===== src/rtl/hls_seq_pkg.sv =====
// rtl/hls_seq_pkg.sv - shared state type, size constant and default widths for the run sequencer
package hls_seq_pkg;

  typedef enum logic [2:0] {
    ST_IDLE,
    ST_LOAD,
    ST_WRITE,
    ST_START,
    ST_RUN,
    ST_REPORT
  } seq_state_t;

  localparam int SIZE_BYTE = 8;

  localparam int          DEF_ADDR_W     = 9;
  localparam int          DEF_DATA_W     = 64;
  localparam int          DEF_SIZE_W     = 7;
  localparam int          DEF_NCH        = 2;
  localparam int          DEF_CNT_W      = 32;
  localparam int unsigned DEF_MAX_CYCLES = 200000000;

endpackage


===== src/rtl/hls_cycle_watchdog.sv =====
// rtl/hls_cycle_watchdog.sv - run cycle counter with done/limit compare and saturating result
module hls_cycle_watchdog
  import hls_seq_pkg::*;
#(
  parameter int          CNT_W      = DEF_CNT_W,
  parameter int unsigned MAX_CYCLES = DEF_MAX_CYCLES
) (
  input  logic             clock,
  input  logic             reset,
  input  logic             clear,
  input  logic             enable,
  input  logic             done,
  output logic             finish,
  output logic [CNT_W-1:0] result_cycles,
  output logic             result_timeout
);

  localparam logic [CNT_W-1:0] LIMIT = CNT_W'(MAX_CYCLES);
  localparam logic [CNT_W-1:0] ONE   = {{(CNT_W-1){1'b0}}, 1'b1};

  logic [CNT_W-1:0] count;
  logic [CNT_W-1:0] count_inc;

  assign count_inc = count + ONE;

  // Completion beats the limit when both land in the same cycle.
  assign finish         = enable && (done || (count_inc == LIMIT));
  assign result_cycles  = done ? count_inc : LIMIT;
  assign result_timeout = !done;

  always_ff @(posedge clock or posedge reset) begin
    if (reset) begin
      count <= '0;
    end else if (clear) begin
      count <= '0;
    end else if (enable) begin
      count <= count_inc;
    end
  end

endmodule


===== src/rtl/hls_run_sequencer.sv =====
// rtl/hls_run_sequencer.sv - preloads slave RAM channel 0, starts the HLS top and times one run
module hls_run_sequencer
  import hls_seq_pkg::*;
#(
  parameter int          ADDR_W     = DEF_ADDR_W,
  parameter int          DATA_W     = DEF_DATA_W,
  parameter int          SIZE_W     = DEF_SIZE_W,
  parameter int          NCH        = DEF_NCH,
  parameter int          CNT_W      = DEF_CNT_W,
  parameter int unsigned MAX_CYCLES = DEF_MAX_CYCLES
) (
  input  logic                  clock,
  input  logic                  reset,
  input  logic                  cfg_valid,
  input  logic [ADDR_W-1:0]     cfg_base_addr,
  input  logic [ADDR_W:0]       cfg_nbytes,
  input  logic                  in_valid,
  output logic                  in_ready,
  input  logic [7:0]            in_data,
  output logic [NCH-1:0]        S_oe_ram,
  output logic [NCH-1:0]        S_we_ram,
  output logic [NCH*ADDR_W-1:0] S_addr_ram,
  output logic [NCH*DATA_W-1:0] S_Wdata_ram,
  output logic [NCH*SIZE_W-1:0] S_data_ram_size,
  input  logic [NCH-1:0]        Sout_DataRdy,
  output logic                  start_port,
  input  logic                  done_port,
  output logic                  busy,
  output logic                  run_valid,
  output logic [CNT_W-1:0]      run_cycles,
  output logic                  run_timeout
);

  localparam logic [ADDR_W:0] IDX_ONE = {{ADDR_W{1'b0}}, 1'b1};

  seq_state_t        state;
  logic [ADDR_W-1:0] base;
  logic [ADDR_W:0]   nbytes;
  logic [ADDR_W:0]   idx;
  logic [ADDR_W:0]   idx_inc;
  logic              wr_en;
  logic [ADDR_W-1:0] wr_addr;
  logic [7:0]        wr_byte;
  logic              wd_finish;
  logic [CNT_W-1:0]  wd_cycles;
  logic              wd_timeout;
  logic              unused_rdy;

  assign idx_inc    = idx + IDX_ONE;
  assign unused_rdy = ^Sout_DataRdy;

  hls_cycle_watchdog #(
    .CNT_W     (CNT_W),
    .MAX_CYCLES(MAX_CYCLES)
  ) u_watchdog (
    .clock         (clock),
    .reset         (reset),
    .clear         (state == ST_START),
    .enable        (state == ST_RUN),
    .done          (done_port),
    .finish        (wd_finish),
    .result_cycles (wd_cycles),
    .result_timeout(wd_timeout)
  );

  // Only channel 0 is ever driven; write fields are zeroed whenever no write is pending.
  always_comb begin
    S_oe_ram        = '0;
    S_we_ram        = '0;
    S_addr_ram      = '0;
    S_Wdata_ram     = '0;
    S_data_ram_size = '0;
    S_we_ram[0]                 = wr_en;
    S_addr_ram[ADDR_W-1:0]      = wr_addr;
    S_Wdata_ram[7:0]            = wr_byte;
    S_data_ram_size[SIZE_W-1:0] = wr_en ? SIZE_W'(SIZE_BYTE) : '0;
  end

  always_ff @(posedge clock or posedge reset) begin
    if (reset) begin
      state       <= ST_IDLE;
      base        <= '0;
      nbytes      <= '0;
      idx         <= '0;
      in_ready    <= 1'b0;
      wr_en       <= 1'b0;
      wr_addr     <= '0;
      wr_byte     <= '0;
      start_port  <= 1'b0;
      busy        <= 1'b0;
      run_valid   <= 1'b0;
      run_cycles  <= '0;
      run_timeout <= 1'b0;
    end else begin
      start_port <= 1'b0;
      run_valid  <= 1'b0;
      case (state)
        ST_IDLE: begin
          if (cfg_valid) begin
            base   <= cfg_base_addr;
            nbytes <= cfg_nbytes;
            idx    <= '0;
            busy   <= 1'b1;
            if (cfg_nbytes == '0) begin
              state      <= ST_START;
              start_port <= 1'b1;
            end else begin
              state    <= ST_LOAD;
              in_ready <= 1'b1;
            end
          end
        end
        ST_LOAD: begin
          if (in_valid) begin
            in_ready <= 1'b0;
            wr_en    <= 1'b1;
            wr_addr  <= base + idx[ADDR_W-1:0];
            wr_byte  <= in_data;
            state    <= ST_WRITE;
          end
        end
        ST_WRITE: begin
          if (Sout_DataRdy[0]) begin
            wr_en   <= 1'b0;
            wr_addr <= '0;
            wr_byte <= '0;
            idx     <= idx_inc;
            if (idx_inc == nbytes) begin
              state      <= ST_START;
              start_port <= 1'b1;
            end else begin
              state    <= ST_LOAD;
              in_ready <= 1'b1;
            end
          end
        end
        ST_START: begin
          state <= ST_RUN;
        end
        ST_RUN: begin
          if (wd_finish) begin
            state       <= ST_REPORT;
            run_valid   <= 1'b1;
            run_cycles  <= wd_cycles;
            run_timeout <= wd_timeout;
          end
        end
        ST_REPORT: begin
          state <= ST_IDLE;
          busy  <= 1'b0;
        end
        default: begin
          state <= ST_IDLE;
        end
      endcase
    end
  end

endmodule


===== config.mk =====
export PLATFORM = asap7
export DESIGN_NAME = hls_run_sequencer
export DESIGN_NICKNAME = d
export VERILOG_FILES = /design/src/rtl/hls_seq_pkg.sv /design/src/rtl/hls_cycle_watchdog.sv /design/src/rtl/hls_run_sequencer.sv
export SDC_FILE = /design/constraint.sdc
export NUM_CORES = 1
export LEC_CHECK = 0
export BUFFER_PORTS_ARGS = -buffer_cell BUFx2_ASAP7_75t_R
export CORE_ASPECT_RATIO = 0.8
export CORE_MARGIN = 1.2
export CORE_UTILIZATION = 42
export CORNER = BC
export CTS_CLUSTER_DIAMETER = 5
export CTS_CLUSTER_SIZE = 14
export DETAILED_ROUTE_END_ITERATION = 8
export PLACE_DENSITY = 0.65
export SYNTH_ARGS = -nofsm -noshare
export SYNTH_HDL_FRONTEND = slang
export SYNTH_SLANG_ARGS = --single-unit

===== constraint.sdc =====
# times in ps, capacitances in fF
create_clock -name clock -period 370 [get_ports clock]
set_input_delay 18.5 -clock clock [delete_from_list [all_inputs] [get_ports clock]]
set_output_delay 18.5 -clock clock [all_outputs]
set_load 2 [all_outputs]

After elaboration in Yosys (flattened, before gate mapping) --
Cells that the tools add are included.
Word-level totals: bits in registers 119, bits in latches 0, RAM bits 0, memory bits (read-only) 0, bits of input ports 34, output and inout bits 201, logic and storage cells 85, memories 0
Operators by class: $add $sub $neg 3, multipliers 0, div/mod/pow operators 0, magnitude comparators 0, equal/unequal tests 13, shift operators 0, mux-type cells 38, bitwise logic cells 0, reduce and logical (&&, ||, !) cells 17
Operators by type and width (number):
- 32-bit two-way mux | 3
- 32-bit by 1-bit adder with 32-bit output (second input constant) | 1
- 32-bit by 28-bit equality test with 1-bit output (second input constant) | 1
- 10-bit two-way mux | 2
- 10-bit case mux with 2 select lines | 1
- 9-bit two-way mux | 2
- 9-bit case mux with 2 select lines | 1
- 8-bit two-way mux | 2
- 8-bit case mux with 2 select lines | 1
- 3-bit case mux with 5 select lines | 1
- 1-bit two-way mux | 14
- 3-bit two-way mux | 4
- 2-bit inequality test (second input constant) | 6
- 10-bit by 1-bit adder with 10-bit output (second input constant) | 1
- 10-bit equality test | 1
- 10-bit logical NOT | 1
- 9-bit adder | 1
- 2-bit nonzero test | 4
- 3-bit by 2-bit equality test with 1-bit output (second input constant) | 2
- 3-bit equality test (second input constant) | 2
- 1-bit case mux with 2 select lines | 3
- 2-bit AND reduction | 3
- 3-bit AND reduction | 2
- 6-bit AND reduction | 1
- 10 further kinds | 11

Logic depth before layout (Yosys ltp) --
Gate-level depths: netlist of run 1.
depth after elaboration 6, depth in mapped cells 14, mapped depth without buffers 12

By module --
From an unflattened synthesis of run 1, not the netlist that was laid out.
Unflattened totals: cells, all modules 854, area total of the unflattened synthesis 112.164 sq um
By module, submodules not included:
- hls_run_sequencer | instances 1, cells each 604, area an instance 78.484 sq um, sequential area each 32.980 sq um
- hls_cycle_watchdog | instances 1, cells each 250, area an instance 33.680 sq um, sequential area each 12.131 sq um

Least setup slack after synthesis of run 1 --
No wires, ideal clock.
path kind flip-flop to flip-flop, from register u_watchdog.count[3], to register run_cycles[14], setup time 15.4 ps, data arrival time 334.5 ps, data required time 354.6 ps, setup slack 20.1 ps, stages on the path, launching flop included 14, path buffers 4, period minus slack after synthesis 349.9 ps, cell sequence DFFASRHQNx1 > OR5x1 > BUFx6f > OR3x1 > BUFx6f > OR3x1 > XNOR2x1 > OR4x1 > OR4x1 > OA211x2 > OR2x2 > BUFx6f > BUFx4f > AOI22x1
Between the ends: word-level cells in the longest chain between the ends 5, elaborated cells on any way between the ends 6, those cells by class add/sub (1); eq/ne (1); mux (1); reduce/logical (3)
Ends and longest elaborated chain:
- start, declared | RTL line hls_cycle_watchdog.sv:21 | logic [CNT_W-1:0] count;
- start signal, assigned | RTL line hls_cycle_watchdog.sv:37 | count <= count_inc;
- 32-bit by 1-bit adder with 32-bit output * | RTL line hls_cycle_watchdog.sv:24 | assign count_inc = count + ONE;
- 32-bit by 28-bit equality test with 1-bit output | RTL line hls_cycle_watchdog.sv:27 | assign finish = enable && (done || (count_inc == LIMIT));
- 1-bit logical OR | RTL line hls_cycle_watchdog.sv:27
- 1-bit logical AND | RTL line hls_cycle_watchdog.sv:27
- 2-bit AND reduction (no source line)
- end signal, assigned | RTL line hls_run_sequencer.sv:144 | run_cycles <= wd_cycles;
- end, declared | RTL line hls_run_sequencer.sv:30 | output logic [CNT_W-1:0] run_cycles,
Mark *: on every way between the ends. The rest lies on a longest branch, timed or not. A chain may end at the register's enable or synchronous reset.

Worst setup path after layout of run 1 --
from register u_watchdog.count[14], to register run_cycles[2]
Between the ends: word-level cells in the longest chain between the ends 5
Ends and longest elaborated chain (RTL line):
- 32-bit by 1-bit adder with 32-bit output | hls_cycle_watchdog.sv:24
- 32-bit by 28-bit equality test with 1-bit output | hls_cycle_watchdog.sv:27
- 1-bit logical OR | hls_cycle_watchdog.sv:27
- 1-bit logical AND | hls_cycle_watchdog.sv:27
- 2-bit AND reduction (no source line)
No other way between the ends.

==> impl_metrics.tcl, run 1 <==
set metrics [dict create \
    status "completed" \
    netlist_top_cells_area "DFFASRHQNx1 (44%), BUFx2 (13%), AO32x1 (4.4%), INVx1 (4.0%), OA21x2 (3.8%)" \
    diodes 0 \
    layout_min_cycle_time_ps 361.7 \
    hp-class "input pin to flip-flop" \
    setup_viol 0 \
    total_leakage_power_nw 58.21 \
    post_cts.repair.setup_buffers 0 \
    clock_path_buffers 2 \
    vias_per_cell 6.410 \
    synthDistinctLibCells 37 \
    worst_setup_path_start_kind "flip-flop" \
    grt_setup_unrepaired "false" \
    synth-seq-area-share_pct 43.63 \
    nNetsFinal 1086 \
    multiInputGateArea_um2 39.77 \
    drt_iter0_drc 158 \
    cp.required_ps 426 \
    arrival_ps 417 \
    worst_setup_path_end_kind "flip-flop" \
    yosysWarnings 1 \
    dp.cells 1039 \
    grt_max_degree 70 \
    hpwl_um 1610 \
    clock_latency_ps 63 \
    async_flop_share_pct 100.0 \
    syn_to_final_growth_pct 19.25 \
    cts_resized 0 \
    synth.top_cell.area_share_pct 43.63 \
    htree_levels 4 \
    root_buffer "BUFx4" \
    power_density_nw_per_um2 16910 \
    synthTopCellsByCount "BUFx2 (179), DFFASRHQNx1 (119), INVx1 (95), AO32x1 (39), OA21x2 (39)" \
    overflow 0 \
    cts.sinks 119 \
    whs_ps 1.087 \
    fmax_mhz 2765 \
    grtUsageTotal_pct 8.029 \
    fp-row-count 51 \
    finalCritPeriodShare_pct 97.75 \
    grt_pass1_wl_um 3382 \
    post-synth-top-count-cell "BUFx2" \
    irDropWorstVdd_mv 4.715 \
    final_core_util_pct 51.18 \
    hold_viol 0 \
    drtAntennaViolNets 0 \
    routed_wl_um 2213 \
    final_layout_size_suffix_gt1_share_pct 32.08 \
    routedWlPerCell_um 1.904 \
    synth_seq_cells 119 \
    gp_congestion 0.5629 \
    cts_tree "done" \
    setup_tns_ps 0 \
    drc 0 \
    tightest_slew_ps 168.2 \
    clkSlewWorstSetupHoldPaths_ps 12 \
    crit_slowest_cell "DFFASRHQNx1" \
    synth.largest_area_cell "DFFASRHQNx1" \
    setup_ws_ps 8.335 \
    first_pass_iters 4 \
    finalMaxSlewViolations 0 \
    syn_avg_cell_area_um2 0.1371 \
    fin_worst_skew_ps 5.198 \
    numCtsBuffers 17 \
    start_util_pct 42.92 \
    cap_viol_max_count 0 \
    coreArea_um2 240.9 \
    relSlewSlack_pct 47.44 \
    synth_cells 754 \
    via_count 7449 \
    crit_type "flip-flop to flip-flop" \
    holdBufCountCts 91 \
    die_area_um2 327.7 \
    pre_cts_slack_ps 18.88 \
    grt_pass1_vias 6768 \
    cp_max_fo 25 \
    die_w_um 19.94 \
    die_y_um 16.43 \
    path_cells "OR4x1 > OR5x1 > OR3x1 > XNOR2x1 > OR5x1 > OR4x1 > OA211x2 > OR2x2 > BUFx6f > AO32x1" \
    ioPinCount 235 \
    regArea_um2 45.11 \
    stdcell_count 1162 \
    synth_flop_cell "DFFASRHQNx1" \
    max_stage_delay_ps 57 \
    synth_area_um2 103.4 \
    nFillCells 1255 \
    io_buffer_count 88 \
]
-- power by group --
part | total [mW] | internal (mW) | switching [mW]
clock | 0.520 | 0.290 | 0.230
combinational | 0.903 | 0.447 | 0.457
sequential | 0.661 | 0.561 | 0.0997
total | 2.08 | 1.30 | 0.787
-- worst paths after layout --
path	startpoint	end	slack, ps	cells past startpoint
min reg2reg	run_cycles[14]$_DFFE_PP0P_	run_cycles[14]$_DFFE_PP0P_	39	1
min	done_port	run_cycles[12]$_DFFE_PP0P_	1	3
max reg2reg	u_watchdog.count[14]$_DFFE_PP0P_	run_cycles[2]$_DFFE_PP0P_	8	10
max	u_watchdog.count[14]$_DFFE_PP0P_	run_cycles[2]$_DFFE_PP0P_	8	10
max in group asynchronous	reset	u_watchdog.count[25]$_DFFE_PP0P_	240	6
min in group asynchronous	reset	wr_byte[3]$_DFFE_PP0P_	2	5
-- critical path, delay by kind of cell, from the launching register on --
family,cells,cell delay [ps]
flops,1,57
buf+inv,1,18
xor+xnor,1,22
compound gates,2,55
simple gates,6,190
-- sequential cells by signal, indices dropped and copies added (netlist names), 3 cells and up --
signal / flops
run_cycles: 32
idx: 10
nbytes: 10
u_watchdog.count: 32
wr_byte: 8
state: 3
wr_addr: 9
base: 9
-- layout by cell type (no fill, tap or decap), types with 18 or more instances in the layout --
cell / instances
BUFx2: 180
TIELOx1: 145
DFFASRHQNx1: 119
TIEHIx1: 119
INVx1: 94
AO32x1: 39
OA21x2: 39
AO21x1: 34
NAND2x1: 29
OR3x1: 24
XNOR2x2: 24
OAI21x1: 20
BUFx3: 18
-- layer usage --
metal	GRT usage, %	wire [um]
M4	3.988	349
M3	13.53	878
M7	0	0
M6	0	0
M2	19.84	896
M5	2.551	89
-- final cells by class --
class | count | share of cell area (%)
clock inverter | 13 | 0.9578
tap | 102 | 2.412
sequential | 119 | 36.59
inverter | 95 | 3.394
timing repair buffer | 200 | 12.16
clock buffer | 18 | 2.873
multi-input combinational | 351 | 32.26
tie | 264 | 9.365
-- kinds of logic (layout without fill, tap and decap cells) --
kind of cell,count (synthesis),in the layout,synth area share (%)
adders and majority gates,8,8,1.297
other,2,264,0.08460
xor gates and xnor gates,36,36,5.612
buffers and inverters,282,326,17.82
AOI/OAI and AO/OA,179,179,19.90
and+or+nand+nor,128,128,11.66
DFF,119,119,43.63
-- metrics by stage --
step | total power, mW | area [um2]
floorplan | 1.396 | 114.9
global placement | 1.482 | 111.9
detailed placement | 1.487 | 111.9
CTS | 2.090 | 123.2
global route | 2.160 | 123.3
finish | 2.084 | 123.3
No activity file was read; power rests on OpenSTA's default activity.
==> run 2, diff against run 1 <==
CAP_MARGIN = 20   (was default)
PLACE_DENSITY = 0.76   (was 0.65)
==> run 2 against run 1 <==
Register-to-register slack better by 2 ps. Final area up 0.25%. Sequential share of layout area down 0.091 points. Non-clock buffer count unchanged. Via count down 0.27%. Maximum frequency up 0.58%. Count of clock-buffer cells in the layout up 5. Critical path type unchanged. Largest power group unchanged.
==> impl_metrics.tcl, run 2 (synthesis gave the netlist of run 1 again) <==
set metrics [dict create \
    internal_power_mw 1.328 \
    pwr-share-comb_pct 43.4 \
    cts_resized 0 \
    die_y_um 16.43 \
    final_cell_mix "BUFx2 (182), TIELOx1 (145), DFFASRHQNx1 (119), TIEHIx1 (119), INVx1 (94)" \
    finalMaxSlewViolations 0 \
    wl_m4_um 289 \
    coreArea_um2 240.9 \
    drtAntennaViolNets 0 \
    drt_iter0_drc 205 \
    numCtsBuffers 17 \
    crit_slowest_cell "DFFASRHQNx1" \
    path_buf_inv 1 \
    io_buffer_count 88 \
    root_buffer "BUFx4" \
    irDropWorstVdd_mv 4.557 \
    clkPwrFrac_pct 24.9 \
    power_density_nw_per_um2 16900 \
    clock_latency_ps 62 \
    die_w_um 19.94 \
    setup_viol 0 \
    die_area_um2 327.7 \
    drc 0 \
    total_leakage_power_nw 58.55 \
    arrival_ps 415 \
    routedWlPerCell_um 1.907 \
    regArea_um2 45.11 \
    grt_setup_unrepaired "false" \
    fin_worst_skew_ps 4.352 \
    switchingPower_mw 0.7615 \
    m3WireLength_um 973 \
    tightest_slew_ps 144.7 \
    finalCritPeriodShare_pct 97.19 \
    cts.sinks 119 \
    nNetsFinal 1086 \
    htree_levels 4 \
    via_count 7429 \
    first_pass_iters 4 \
    worst_setup_path_start_kind "flip-flop" \
    grtUsageTotal_pct 8.004 \
    fmax_mhz 2781 \
    grt_max_degree 74 \
    worst_setup_path_end_kind "flip-flop" \
    path_cells "OR4x1 > OR5x1 > OR3x1 > XNOR2x1 > OR5x1 > OR4x1 > OA211x2 > OR2x2 > BUFx6f > AO32x1" \
    ioPinCount 235 \
    cap_viol_max_count 0 \
    total_power_mw 2.089 \
    setup_tns_ps 0 \
    final_layout_size_suffix_gt1_share_pct 32.01 \
    cts_tree "done" \
    path_delay_family "simple AND/OR/NAND/NOR gates" \
    clock_path_buffers 2 \
    clkSlewWorstSetupHoldPaths_ps 11 \
    relSlewSlack_pct 54.79 \
    layout_min_cycle_time_ps 359.6 \
    routed_wl_um 2214 \
    fp-row-count 51 \
    top_regs "run_cycles (32), u_watchdog.count (32)" \
    final_common_cell "BUFx2" \
    nFillCells 1234 \
    cp.required_ps 425 \
    hold_viol 0 \
    start_util_pct 42.92 \
    hp-class "input pin to asynchronous set/reset pin" \
    hpwl_um 1621 \
    crit_type "flip-flop to flip-flop" \
    grt_pass1_vias 6916 \
    vias_per_cell 6.399 \
    p_seq_share_pct 31.7 \
    max_stage_delay_ps 56 \
    grt_pass1_wl_um 3367 \
    gp_congestion 0.5621 \
    status "completed" \
    power.share.switching_pct 36.45 \
    syn_to_final_growth_pct 19.54 \
    cp_max_fo 22 \
    overflow 0 \
    wl_m2_um 817 \
    multiInputGateArea_um2 39.77 \
    diodes 0 \
]
[run 2: changes by cell type in the layout (fill, tap and decap cells not counted), sizes merged]
cell and delta:
INV -6, BUF +5
[run 2: stage by stage]
stage	util, %	hold slack, ps	setup slack (ps)	area [um2]	instances
floorplan	-	21.42	20.13	114.9	1016
CTS	51.11	1.667	16.92	123.1	1158
global route	51.31	2.365	6.367	123.6	1161
detailed placement	46.46	35.02	21.60	111.9	1039
finish	51.31	3.695	10.41	123.6	1161
global placement	46.46	34.96	22.95	111.9	1039
[run 2: worst paths after layout]
check / start / endpoint / slack [ps] / cells after the start
setup / recovery: u_watchdog.count[14]$_DFFE_PP0P_ / run_cycles[13]$_DFFE_PP0P_ / 10 / 10
hold / removal: reset / run_cycles[16]$_DFFE_PP0P_ / 4 / 5
setup reg to reg: u_watchdog.count[14]$_DFFE_PP0P_ / run_cycles[13]$_DFFE_PP0P_ / 10 / 10
hold reg to reg: run_cycles[27]$_DFFE_PP0P_ / run_cycles[27]$_DFFE_PP0P_ / 39 / 1
max in group asynchronous: reset / nbytes[3]$_DFFE_PP0P_ / 304 / 6
min in group clock: done_port / run_cycles[20]$_DFFE_PP0P_ / 4 / 3
[run 2: final cells by class]
cell class,count,area share [%]
clock inverters,7,0.4482
tie cells,264,9.342
inverters,95,3.385
well taps,102,2.406
multi-input cells,351,32.18
flip-flops and latches,119,36.49
repair buffers,200,12.37
clock buffers,23,3.373
[run 2: per-layer routing]
metal | vias up | GRT usage (%) | share of wire, %
M7 | - | 0 | 0
M6 | 0 | 0 | 0
M5 | 0 | 3.434 | 6.1
M4 | 141 | 3.253 | 13
M3 | 553 | 14.43 | 44
M2 | 4033 | 18.50 | 37
M1 | 2702 | - | -
[run 2: power groups by stage]
stage / sequential [mW] / clock (mW) / combinational [mW]
global route: 0.670 / 0.541 / 0.954
detailed placement: 0.671 / 0 / 0.817
global placement: 0.669 / 0 / 0.809
CTS: 0.663 / 0.524 / 0.902
floorplan: 0.651 / 0 / 0.745
finish: 0.662 / 0.520 / 0.907
[run 2: worst min-delay path: stages]
cell and delay [ps]:
BUFx2 10, BUFx2 12, BUFx2 12, BUFx2 14, INVx3 18
[run 2: timing repair]
action,4_1_cts,5_1_grt
hold endpoints to repair,61,16
hold buffers,89,2
endpoints found under the setup margin,0,0
setup buffers,0,0
